`src/rtl/sprite_anim_renderer.sv`:
```
// Pipelined multi-frame sprite renderer with scaling, two transparent indices and a
// charge/fire animation FSM. DrawX/DrawY/blank to red/green/blue/a is 3 cycles.
`timescale 1ns/1ps
module sprite_anim_renderer #(
  parameter int unsigned SPR_W       = 108,
  parameter int unsigned SPR_H       = 187,
  parameter int unsigned FRAMES      = 4,
  parameter int unsigned SCALE_SHIFT = 1,
  parameter int unsigned IDX_W       = 3,
  parameter int unsigned ADDR_W      = 17,
  parameter int unsigned TRANS_A     = 0,
  parameter int unsigned TRANS_B     = 6,
  parameter int unsigned STEP_FRAMES = 8,
  parameter int unsigned POS_X0      = 409,
  parameter int unsigned POS_Y0      = 106,
  localparam int unsigned FW = (FRAMES > 1) ? $clog2(FRAMES) : 1,
  localparam int unsigned CW = $clog2(STEP_FRAMES + 1)
) (
  input  logic              vga_clk,
  input  logic              reset_n,
  input  logic [9:0]        DrawX,
  input  logic [9:0]        DrawY,
  input  logic              blank,
  input  logic [9:0]        pos_x,
  input  logic [9:0]        pos_y,
  input  logic              draw_req,
  output logic [ADDR_W-1:0] rom_addr,
  input  logic [IDX_W-1:0]  rom_q,
  output logic [IDX_W-1:0]  pal_idx,
  input  logic [3:0]        pal_r,
  input  logic [3:0]        pal_g,
  input  logic [3:0]        pal_b,
  output logic [3:0]        red,
  output logic [3:0]        green,
  output logic [3:0]        blue,
  output logic              a,
  output logic [FW-1:0]     frame_idx,
  output logic              fire,
  output logic [FW-1:0]     fire_power
);

  typedef enum logic [1:0] {StIdle, StCharge, StFire} state_t;

  state_t          state;
  logic [CW-1:0]   step_cnt;
  logic [9:0]      px, py;
  logic            tick;
  logic [10:0]     dx, dy;
  logic            in_win;
  logic [ADDR_W-1:0] addr;
  logic            win1, win2, blank1, blank2;
  logic            opaque;

  assign tick = (DrawX == 10'd0) && (DrawY == 10'd0);

  // Stage 0: window test and address, all in 11 bits so the window end never wraps.
  assign dx = {1'b0, DrawX} - {1'b0, px};
  assign dy = {1'b0, DrawY} - {1'b0, py};
  assign in_win = ({1'b0, DrawX} >= {1'b0, px}) &&
                  ({1'b0, DrawX} <  {1'b0, px} + 11'(SPR_W << SCALE_SHIFT)) &&
                  ({1'b0, DrawY} >= {1'b0, py}) &&
                  ({1'b0, DrawY} <  {1'b0, py} + 11'(SPR_H << SCALE_SHIFT));
  assign addr = ADDR_W'(dy >> SCALE_SHIFT) * ADDR_W'(SPR_W) + ADDR_W'(dx >> SCALE_SHIFT) +
                ADDR_W'(frame_idx) * ADDR_W'(SPR_W * SPR_H);

  assign pal_idx = rom_q;
  assign opaque  = (rom_q != IDX_W'(TRANS_A)) && (rom_q != IDX_W'(TRANS_B));

  // Position only moves at the frame tick so a frame is never drawn at two places.
  always_ff @(posedge vga_clk or negedge reset_n) begin
    if (!reset_n) begin
      px <= 10'(POS_X0);
      py <= 10'(POS_Y0);
    end else if (tick) begin
      px <= pos_x;
      py <= pos_y;
    end
  end

  always_ff @(posedge vga_clk or negedge reset_n) begin
    if (!reset_n) begin
      rom_addr <= '0;
      win1     <= 1'b0;
      blank1   <= 1'b0;
      win2     <= 1'b0;
      blank2   <= 1'b0;
      red      <= 4'd0;
      green    <= 4'd0;
      blue     <= 4'd0;
      a        <= 1'b0;
    end else begin
      rom_addr <= in_win ? addr : '0;
      win1     <= in_win;
      blank1   <= blank;
      win2     <= win1;
      blank2   <= blank1;
      red      <= blank2 ? pal_r : 4'd0;
      green    <= blank2 ? pal_g : 4'd0;
      blue     <= blank2 ? pal_b : 4'd0;
      a        <= blank2 && win2 && opaque;
    end
  end

  always_ff @(posedge vga_clk or negedge reset_n) begin
    if (!reset_n) begin
      state      <= StIdle;
      step_cnt   <= '0;
      frame_idx  <= '0;
      fire       <= 1'b0;
      fire_power <= '0;
    end else begin
      fire <= 1'b0;
      case (state)
        StIdle: begin
          if (draw_req) state <= StCharge;
        end
        StCharge: begin
          if (!draw_req) begin
            state      <= StFire;
            fire       <= 1'b1;
            fire_power <= frame_idx;
          end else if (tick) begin
            // Once the last frame is reached the counter parks at STEP_FRAMES.
            if (step_cnt == CW'(STEP_FRAMES - 1) && frame_idx != FW'(FRAMES - 1)) begin
              frame_idx <= frame_idx + FW'(1);
              step_cnt  <= '0;
            end else if (step_cnt != CW'(STEP_FRAMES)) begin
              step_cnt <= step_cnt + CW'(1);
            end
          end
        end
        StFire: begin
          state     <= StIdle;
          frame_idx <= '0;
          step_cnt  <= '0;
        end
        default: state <= StIdle;
      endcase
    end
  end

endmodule

```
`config.mk`:
```
export PLATFORM = ihp-sg13g2
export DESIGN_NAME = sprite_anim_renderer
export DESIGN_NICKNAME = d
export VERILOG_FILES = /design/src/rtl/sprite_anim_renderer.sv
export SDC_FILE = /design/constraint.sdc
export NUM_CORES = 1
export LEC_CHECK = 0
export BUFFER_PORTS_ARGS = -buffer_cell sg13g2_buf_2
export CAP_MARGIN = 25
export CELL_PAD_IN_SITES_DETAIL_PLACEMENT = 0
export CELL_PAD_IN_SITES_GLOBAL_PLACEMENT = 2
export CORE_MARGIN = 20
export CORE_UTILIZATION = 40
export CTS_CLUSTER_SIZE = 7
export DETAILED_ROUTE_END_ITERATION = 8
export GPL_ROUTABILITY_DRIVEN = 0
export PLACE_DENSITY_LB_ADDON = 0.25
export SLEW_MARGIN = 20
export SYNTH_ARGS = -nofsm -noshare
export SYNTH_HDL_FRONTEND = slang
export SYNTH_SLANG_ARGS = --single-unit
```
`constraint.sdc`:
```
create_clock -name vga_clk -period 11.93 [get_ports vga_clk]
set_input_delay 1.7895 -clock vga_clk [delete_from_list [all_inputs] [get_ports vga_clk]]
set_output_delay 1.7895 -clock vga_clk [all_outputs]
set_load 0.005 [all_outputs]
```
==> flow_metrics.env, run 1 <==
export IMPL_metal3_usage_pct=13.6
export IMPL_clock_path_buffers=2
export IMPL_h_tree_depth=4
export IMPL_antenna_found_initial=0
export IMPL_required_ns=12.10
export IMPL_period_minus_slack_ns=5.71
export IMPL_worst_slew_pin_slew_ns=0.886
export IMPL_grt_max_degree=17
export IMPL_wire_per_inst_um=26.1
export IMPL_drtIter0Drc=385
export IMPL_drc=0
export IMPL_ant_nets=0
export IMPL_slew_viol_final=0
export IMPL_path_delay_family="compound AO/OA/AOI/OAI gates"
export IMPL_die_width_um=224
export IMPL_syn_area_per_cell_um2=12.2
export IMPL_slew_headroom_pct=64.7
export IMPL_worstPathMaxFanout=8
export IMPL_synth_cell_types=36
export IMPL_synth_top_cells_by_count="nor2_1 (113), o21ai_1 (113), nand2_1 (107)"
export IMPL_p_comb_share_pct=40.7
export IMPL_cp_arrival_ns=5.88
export IMPL_synthTopCellsByArea="dfrbpq_1 (24%), xnor2_1 (9.3%), o21ai_1 (7.6%)"
export IMPL_violations="max-fanout violations"
export IMPL_synth_top_area_share_pct=23.6
export IMPL_metal2_usage_pct=20.1
export IMPL_yosys_warnings=1
export IMPL_postSynthNetCount=1163
export IMPL_synth_top_area_cell="dfrbpq_1"
export IMPL_finalHoldViolations=0
export IMPL_switching_share_pct=33.2
export IMPL_ctsHoldBuffers=0
export IMPL_io_pins=97
export IMPL_cp_slowest_cell="a221oi_1"
export IMPL_dp_hpwl_um=25700
export IMPL_pwr_share_clk_pct=28.9
export IMPL_via_count=7833
export IMPL_worst_hold_path_type="flop to flop"
export IMPL_cp_start_kind="input port"
export IMPL_globalRouteTotalUtil_pct=8.28
export IMPL_die_h_um=224
export IMPL_p_per_area_mw_per_mm2=68.6
export IMPL_p_leak_uw=1.16
export IMPL_num_nets_final=1248
export IMPL_slowest_delay_ns=0.36
export IMPL_grtUsagemetal4_pct=0.0697
export IMPL_rsz0062_at_grt="false"
export IMPL_via_per_inst=6.52
export IMPL_ys_seq_area_share_pct=23.6
export IMPL_cp_buffers_inverters=4
export IMPL_ctsResizeCount=0
export IMPL_routed_wl_um=31400
export IMPL_max_freq_mhz=175
export IMPL_clock_tree_root_cell="buf_8"
export IMPL_clkSlewWorstSetupHoldPaths_ns=0.03
export IMPL_endpoint_kind="flop"
export IMPL_cts_tree="built"
export IMPL_diodes=0
export IMPL_synthFlopType="dfrbpq_1"
export IMPL_netlist_instances=1104
export IMPL_path_class="input port to flop"
export IMPL_grt_pass1_vias=7826
export IMPL_cts_made_buffers=17
export IMPL_fin_worst_skew_ns=0.0136
export IMPL_dieArea_mm2=0.0500
export IMPL_row_count=47
export IMPL_syn_to_final_growth_pct=9.77
export IMPL_n_tap_cell=0
export IMPL_tns_ns=0
export IMPL_outcome="finished with violations"
export IMPL_cts_setup_buffers=0
export IMPL_setup_viol=0
export IMPL_ir_worst_vdd_v=0.00302
export IMPL_final_layout_size_suffix_gt1_share_pct=10.6
export IMPL_crit_chain="buf_2 > nor2b_2 > a221oi_1 > buf_1 > a21oi_1 > a221oi_1 > buf_1 > nand3b_1 > a22oi_1 > o21ai_1 > nand4_1 > and4_1 > o21ai_1 > nand2_1 > a221oi_1 > nand4_1 > a22oi_1 > buf_1 > o21ai_1 > a21oi_1 > nor2_1 > o21ai_1 > a221oi_1 > nor4_2"
export IMPL_finalPower_uw=1020
export IMPL_clock_latency_ns=0.30
export IMPL_core_area_mm2=0.0326
export IMPL_intPower_uw=677
export IMPL_drv_fanout=1
export IMPL_gr_total_overflow=0
export IMPL_start_util_pct=41.4
export IMPL_drt_pre_antenna_iters=5
export IMPL_maxCapViolCount=0
export IMPL_io_buffer_count=96
export IMPL_grt_pass1_wl_um=49300
export IMPL_gr_max_usage_layer="Metal2"
export IMPL_pwr_share_seq_pct=30.4
export IMPL_final_period_utilization_pct=47.9
export IMPL_netlist_area_mm2=0.0135
export IMPL_synth_seq_cells=65
export IMPL_cts_num_sinks=65
export IMPL_power_switching_uw=337
-- stage by stage --
stage	hold WS (ns)	instances	setup slack, ns	instance area, µm²	utilization [%]
global route	0.178	1202	5.79	14800	45.4
detailed placement	0.184	1170	5.96	14000	42.9
CTS	0.185	1202	6.26	14800	45.4
finish	0.189	1202	6.22	14800	45.4
global placement	0.184	1170	5.97	14000	42.9
floorplan	0.184	1104	6.92	13500	-
-- power groups by stage --
stage	logic, µW	registers (µW)	clock network [µW]
after floorplan	338	311	0
after global placement	412	311	0
after detailed placement	413	311	0
after CTS	414	309	298
after global routing	463	310	309
final	413	309	293
-- cell usage in the layout (no fill, tap or decap), drive strengths merged, types with 32 or more instances in the layout --
master	netlist	final
buf	97	180
nor2	115	115
o21ai	113	113
nand2	110	110
xnor2	86	86
a21oi	78	78
dfrbpq	65	65
inv	37	52
nor3	44	44
nand3	41	41
a221oi	36	36
a22oi	36	36
and2	32	32
-- cell type report --
type | count | area (µm²)
Fill cell | 2112 | 17800
Multi-Input combinational cell | 905 | 9230
Sequential cell | 65 | 3180
Timing Repair Buffer | 163 | 1360
Clock buffer | 17 | 749
Inverter | 37 | 203
Clock inverter | 15 | 81.6
-- per-layer routing --
| layer | up-vias | wire length [µm] | share of wire, % |
|---|---|---|---|
| Metal1 | 4068 | - | - |
| Metal2 | 3623 | 16200 | 52 |
| Metal4 | 2 | 822 | 2.6 |
| Metal3 | 140 | 14300 | 46 |
| Metal5 | - | 11 | 0.035 |
-- worst register-to-register path: stages, from the launching register on --
cell	delay (ns)
dfrbpq_1	0.19
buf_1	0.18
nor2_1	0.11
a221oi_1	0.27
buf_1	0.25
a21oi_1	0.16
a221oi_1	0.36
buf_1	0.24
nand3b_1	0.13
a22oi_1	0.11
o21ai_1	0.21
nand4_1	0.20
and4_1	0.13
o21ai_1	0.16
nand2_1	0.12
a221oi_1	0.27
nand4_1	0.20
a22oi_1	0.19
buf_1	0.19
o21ai_1	0.11
a21oi_1	0.17
nor2_1	0.07
o21ai_1	0.10
a221oi_1	0.10
nor4_2	0.14
-- flip-flops by register name, indices dropped and copies added (netlist names), 4 cells and up --
name,cells
px,10
rom_addr,17
blue,4
green,4
red,4
py,10
step_cnt,4
-- worst paths after layout --
kind	depth (start not counted)	slack [ns]	startpoint	to
setup / recovery	24	6.22	DrawY[0]	rom_addr[16]$_DFF_PN0_
hold / removal	0	0.19	win1$_DFF_PN0_	win2$_DFF_PN0_
setup reg to reg	24	7.44	py[1]$_DFFE_PN1P_	rom_addr[16]$_DFF_PN0_
hold reg to reg	0	0.19	win1$_DFF_PN0_	win2$_DFF_PN0_
max in group asynchronous	5	9.29	reset_n	rom_addr[11]$_DFF_PN0_
min in group asynchronous	1	1.73	reset_n	py[5]$_DFFE_PN1P_
-- kinds of logic (layout without fill, tap and decap cells) --
group           Yosys count  after routing  synth area share (%)
compound gates          284            284                  21.7
xor+xnor                110            110                  11.8
buf+inv                 134            232                  7.97
flops                    65             65                  23.6
mux                      19             19                  2.56
simple gates            492            492                  32.3
No activity file was read; power rests on OpenSTA's default activity.
==> inputs of run 2 (changes only) <==
--- a/config.mk
+++ b/config.mk
@@ -10,7 +10,7 @@
 export CELL_PAD_IN_SITES_DETAIL_PLACEMENT = 0
 export CELL_PAD_IN_SITES_GLOBAL_PLACEMENT = 2
 export CORE_MARGIN = 20
-export CORE_UTILIZATION = 40
+export CORE_UTILIZATION = 34
 export CTS_CLUSTER_SIZE = 7
 export DETAILED_ROUTE_END_ITERATION = 8
 export GPL_ROUTABILITY_DRIVEN = 0
==> constraint.sdc (replaced) <==
create_clock -name vga_clk -period 5.2 [get_ports vga_clk]
set_input_delay 0.78 -clock vga_clk [delete_from_list [all_inputs] [get_ports vga_clk]]
set_output_delay 0.78 -clock vga_clk [all_outputs]
set_load 0.005 [all_outputs]
==> flow_metrics.env, run 2 (same netlist as run 1, synthesis figures left out) <==
export IMPL_outcome="finished with violations"
export IMPL_violations="max-fanout violations"
export IMPL_cpMostUsedCell="buf_1"
export IMPL_cp_start_kind="input port"
export IMPL_diodes=0
export IMPL_cp_slowest_cell="a221oi_1"
export IMPL_drv_fanout=1
export IMPL_ant_nets=0
export IMPL_row_count=51
export IMPL_die_width_um=239
export IMPL_clock_path_buffers=2
export IMPL_finalHoldViolations=0
export IMPL_cts_num_sinks=65
export IMPL_fillCellCount=2566
export IMPL_startpoint="DrawY[1]"
export IMPL_top_regs="rom_addr x17, px x10, py x10"
export IMPL_via_per_inst=6.47
export IMPL_dieArea_mm2=0.0572
export IMPL_grt_pass1_vias=7957
export IMPL_path_delay_family="compound AO/OA/AOI/OAI gates"
export IMPL_regArea_mm2=0.00318
export IMPL_switching_share_pct=33.5
export IMPL_io_buffer_count=96
export IMPL_dp_hpwl_um=26200
export IMPL_drc=0
export IMPL_metal3_usage_pct=12.5
export IMPL_p_leak_uw=1.52
export IMPL_wire_per_inst_um=26.3
export IMPL_pwr_share_seq_pct=30.3
export IMPL_cts_tree="built"
export IMPL_io_pins=97
export IMPL_required_ns=5.36
export IMPL_p_comb_share_pct=40.9
export IMPL_metal2_usage_pct=17.0
export IMPL_gr_max_usage_layer="Metal2"
export IMPL_grt_pass1_wl_um=50300
export IMPL_h_tree_depth=4
export IMPL_slowest_delay_ns=0.28
export IMPL_fin_worst_skew_ns=0.00815
export IMPL_layout_common_cells="o21ai_1 (113), nor2_1 (113), nand2_1 (107)"
export IMPL_grt_max_degree=17
export IMPL_cts_made_buffers=17
export IMPL_ctsHoldBuffers=0
export IMPL_cts_setup_buffers=0
export IMPL_pwr_share_clk_pct=28.8
export IMPL_cp_buffers_inverters=6
export IMPL_gr_total_overflow=0
export IMPL_rsz0062_at_grt="false"
export IMPL_drtIter0Drc=451
export IMPL_path_class="input port to flop"
export IMPL_via_count=7827
export IMPL_routed_wl_um=31800
export IMPL_endpoint_kind="flop"
export IMPL_period_minus_slack_ns=4.54
export IMPL_syn_to_final_growth_pct=10.2
export IMPL_clock_tree_root_cell="buf_8"
export IMPL_tns_ns=0
export IMPL_final_period_utilization_pct=87.4
export IMPL_p_per_area_mw_per_mm2=158
export IMPL_setup_viol=0
export IMPL_clock_latency_ns=0.30
export IMPL_start_util_pct=35.2
export IMPL_die_h_um=239
export IMPL_antenna_found_initial=0
export IMPL_core_area_mm2=0.0383
export IMPL_max_freq_mhz=220
export IMPL_slew_viol_final=0
export IMPL_fin_cells=1210
export IMPL_ctsResizeCount=0
export IMPL_cp_arrival_ns=4.71
export IMPL_final_layout_size_suffix_gt1_share_pct=10.6
export IMPL_clkSlewWorstSetupHoldPaths_ns=0.03
export IMPL_n_tap_cell=0
export IMPL_grtUsagemetal4_pct=0.158
export IMPL_num_nets_final=1256
export IMPL_drt_pre_antenna_iters=4
export IMPL_ir_worst_vdd_v=0.00388
export IMPL_r2r_start="py[1]$_DFFE_PN1P_"
export IMPL_dp_cells=1178
export IMPL_slew_headroom_pct=78.7
export IMPL_worstPathMaxFanout=8
export IMPL_multi_input_area_mm2=0.00923
export IMPL_power_switching_uw=784
export IMPL_largest_reg_flops=17
export IMPL_intPower_uw=1560
export IMPL_top_register="rom_addr"
export IMPL_worst_hold_path_type="flop to flop"
export IMPL_globalRouteTotalUtil_pct=7.30
export IMPL_worst_slew_pin_slew_ns=0.533
export IMPL_maxCapViolCount=0
export IMPL_worstHoldStart="win1$_DFF_PN0_"
-- run 2: layout make-up --
class	instances	area share [%]
multi-input combinational	905	62.1
sequential	65	21.4
timing repair buffer	171	9.53
clock buffer	17	5.04
inverter	37	1.37
clock inverter	15	0.549
-- run 2: power groups by stage --
stage / clock network (µW) / registers, µW / logic, µW
4_1_cts: 690 / 711 / 959
2_1_floorplan: 0 / 712 / 775
5_1_grt: 714 / 712 / 1080
3_5_place_dp: 0 / 716 / 956
6_report: 675 / 711 / 958
3_3_place_gp: 0 / 716 / 955
-- run 2: final timing paths --
| check | to | slack [ns] | depth (start not counted) |
|---|---|---|---|
| worst min-delay path | win2$_DFF_PN0_ | 0.19 | 0 |
| worst min register to register | win2$_DFF_PN0_ | 0.19 | 0 |
| min in group asynchronous | rom_addr[3]$_DFF_PN0_ | 0.71 | 1 |
| max in group asynchronous | frame_idx[1]$_DFFE_PN0P_ | 3.56 | 5 |
| worst max-delay path | rom_addr[16]$_DFF_PN0_ | 0.66 | 25 |
| worst max register to register | rom_addr[16]$_DFF_PN0_ | 0.98 | 24 |
-- run 2: layer usage --
layer,vias up,wire length [µm]
Metal4,0,700
Metal5,-,0
Metal2,3627,16100
Metal1,4085,-
Metal3,115,15000
-- run 2: metrics by stage --
step	hold WS (ns)	instance area (µm²)	power, µW	utilization (%)	setup WS, ns
floorplan	0.184	13500	1490	-	1.20
global placement	0.184	14000	1670	36.6	0.531
detailed placement	0.184	14000	1670	36.6	0.422
CTS	0.150	14900	2360	38.8	0.765
global route	0.176	14900	2500	38.8	0.250
finish	0.185	14900	2340	38.8	0.656
==> inputs of run 3 (changes only) <==
--- a/config.mk
+++ b/config.mk
@@ -10,7 +10,7 @@
 export CELL_PAD_IN_SITES_DETAIL_PLACEMENT = 0
 export CELL_PAD_IN_SITES_GLOBAL_PLACEMENT = 2
 export CORE_MARGIN = 20
-export CORE_UTILIZATION = 34
+export CORE_UTILIZATION = 40
 export CTS_CLUSTER_SIZE = 7
 export DETAILED_ROUTE_END_ITERATION = 8
 export GPL_ROUTABILITY_DRIVEN = 0
==> constraint.sdc (replaced) <==
create_clock -name vga_clk -period 5.7 [get_ports vga_clk]
set_input_delay 0.855 -clock vga_clk [delete_from_list [all_inputs] [get_ports vga_clk]]
set_output_delay 0.855 -clock vga_clk [all_outputs]
set_load 0.005 [all_outputs]
==> flow_metrics.env, run 3 (same netlist as run 1, synthesis figures left out) <==
export IMPL_ctsResizeCount=0
export IMPL_cts_made_buffers=17
export IMPL_clock_latency_ns=0.30
export IMPL_cp_arrival_ns=4.96
export IMPL_drtIter0Drc=381
export IMPL_clock_tree_root_cell="buf_8"
export IMPL_syn_to_final_growth_pct=9.71
export IMPL_fin_util_pct=45.4
export IMPL_row_count=47
export IMPL_worstPathMaxFanout=8
export IMPL_h_tree_depth=4
export IMPL_slew_headroom_pct=80.9
export IMPL_routed_wl_um=31100
export IMPL_p_per_area_mw_per_mm2=143
export IMPL_io_buffer_count=96
export IMPL_worst_slew_pin_slew_ns=0.478
export IMPL_dieArea_mm2=0.0500
export IMPL_required_ns=5.86
export IMPL_endpoint_kind="flop"
export IMPL_top_register="rom_addr"
export IMPL_metal4_length_um=824
export IMPL_cts_num_sinks=65
export IMPL_wire_per_inst_um=25.9
export IMPL_hold_depth=0
export IMPL_antenna_found_initial=0
export IMPL_cpMostUsedCell="o21ai_1"
export IMPL_reg2reg_depth=24
export IMPL_globalRouteTotalUtil_pct=8.18
export IMPL_rsz0062_at_grt="false"
export IMPL_outcome="finished with violations"
export IMPL_cp_start_kind="input port"
export IMPL_violations="max-fanout violations"
export IMPL_gr_total_overflow=0
export IMPL_tns_ns=0
export IMPL_ir_worst_vdd_v=0.00474
export IMPL_setup_viol=0
export IMPL_r2r_start="py[1]$_DFFE_PN1P_"
export IMPL_drv_fanout=1
export IMPL_crit_chain="buf_2 > nor2b_2 > a221oi_1 > buf_1 > a21oi_1 > a221oi_1 > buf_1 > o21ai_1 > and4_1 > o21ai_1 > nand4_1 > and4_1 > o21ai_1 > a21oi_1 > a221oi_1 > nand4_1 > a22oi_1 > buf_1 > o21ai_1 > a21oi_1 > nor2_1 > o21ai_1 > a221oi_1 > nor4_2"
export IMPL_fin_worst_skew_ns=0.0111
export IMPL_cts_tree="built"
export IMPL_final_period_utilization_pct=84.1
export IMPL_ctsHoldBuffers=0
export IMPL_clkSlewWorstSetupHoldPaths_ns=0.03
export IMPL_die_width_um=224
export IMPL_min_to="win2$_DFF_PN0_"
export IMPL_cp_slowest_cell="a221oi_1"
export IMPL_drt_pre_antenna_iters=5
export IMPL_num_nets_final=1247
export IMPL_worst_hold_path_type="flop to flop"
export IMPL_io_pins=97
export IMPL_ant_nets=0
export IMPL_path_class="input port to flop"
export IMPL_diodes=0
export IMPL_wl_metal2_um=16000
export IMPL_clock_path_buffers=2
export IMPL_n_tap_cell=0
export IMPL_drc=0
export IMPL_reg2reg_setup_slack_ns=1.19
export IMPL_final_layout_size_suffix_gt1_share_pct=10.6
export IMPL_via_per_inst=6.45
export IMPL_core_area_mm2=0.0326
export IMPL_slew_viol_final=0
export IMPL_grt_pass1_wl_um=49100
export IMPL_grt_max_degree=17
export IMPL_maxCapViolCount=0
export IMPL_finalHoldViolations=0
export IMPL_grt_pass1_vias=7765
export IMPL_cts_setup_buffers=0
export IMPL_top_regs="rom_addr x17, px x10, py x10"
export IMPL_largest_reg_flops=17
export IMPL_r2r_end="rom_addr[16]$_DFF_PN0_"
export IMPL_start_util_pct=41.4
export IMPL_dp_hpwl_um=25400
export IMPL_period_minus_slack_ns=4.79
export IMPL_p_leak_uw=1.17
export IMPL_worstHoldStart="win1$_DFF_PN0_"
export IMPL_max_freq_mhz=209
export IMPL_dr_wl_metal3_um=14200
export IMPL_die_h_um=224
export IMPL_layout_common_cells="o21ai_1 (113), nor2_1 (113), nand2_1 (107)"
export IMPL_via_count=7752
export IMPL_slowest_delay_ns=0.34
## run 3: cell count changes in the layout (fill, tap and decap cells not counted), sizes merged
| cell | delta |
|---|---|
| buf | -9 |
## run 3: per-layer routing
layer	vias up	part of all wire [%]	track usage [%]
Metal1	4067	-	-
Metal2	3548	52	19.8
Metal3	137	46	13.6
Metal4	0	2.7	0.0348
Metal5	-	0	0
## run 3: worst max-delay path, delay by kind of cell
family | cells | cell delay, ns
buffers and inverters | 4 | 0.76
AND/OR/NAND/NOR | 7 | 0.91
AO/OA/AOI/OAI | 13 | 2.45
## run 3: power breakdown
group	internal (µW)	switching [µW]
registers	640	8.73
clock network	427	178
logic	349	514
total	1420	701
## run 3: how the worst max path moves through the flow
stage               cells after the start     start                endpoint  slack (ns)
global route                           24  DrawY[0]  rom_addr[16]$_DFF_PN0_        0.54
detailed placement                     24  DrawY[0]  rom_addr[16]$_DFF_PN0_        0.67
global placement                       24  DrawY[0]  rom_addr[16]$_DFF_PN0_        0.67
finish                                 24  DrawY[0]  rom_addr[16]$_DFF_PN0_        0.91
CTS                                    24  DrawY[0]  rom_addr[16]$_DFF_PN0_        1.00
floorplan                              26  DrawY[2]  rom_addr[16]$_DFF_PN0_        1.62
## run 3: area by class of cell
| class | instances | area [µm²] |
|---|---|---|
| flip-flops and latches | 65 | 3180 |
| inverters | 37 | 203 |
| clock buffers | 17 | 749 |
| clock inverters | 15 | 81.6 |
| fillers | 2107 | 17800 |
| repair buffers | 162 | 1350 |
| multi-input cells | 905 | 9230 |
## run 3: metrics by stage
stage                     power [µW]  setup WS [ns]  hold slack, ns  area (µm²)  cells
after floorplan                 1360           1.62           0.184       13500   1104
after global placement          1510          0.667           0.185       14000   1169
after detailed placement        1510          0.675           0.184       14000   1169
after CTS                       2130           1.00           0.174       14800   1201
after global routing            2260          0.536           0.191       14800   1201
final                           2120          0.907           0.187       14800   1201
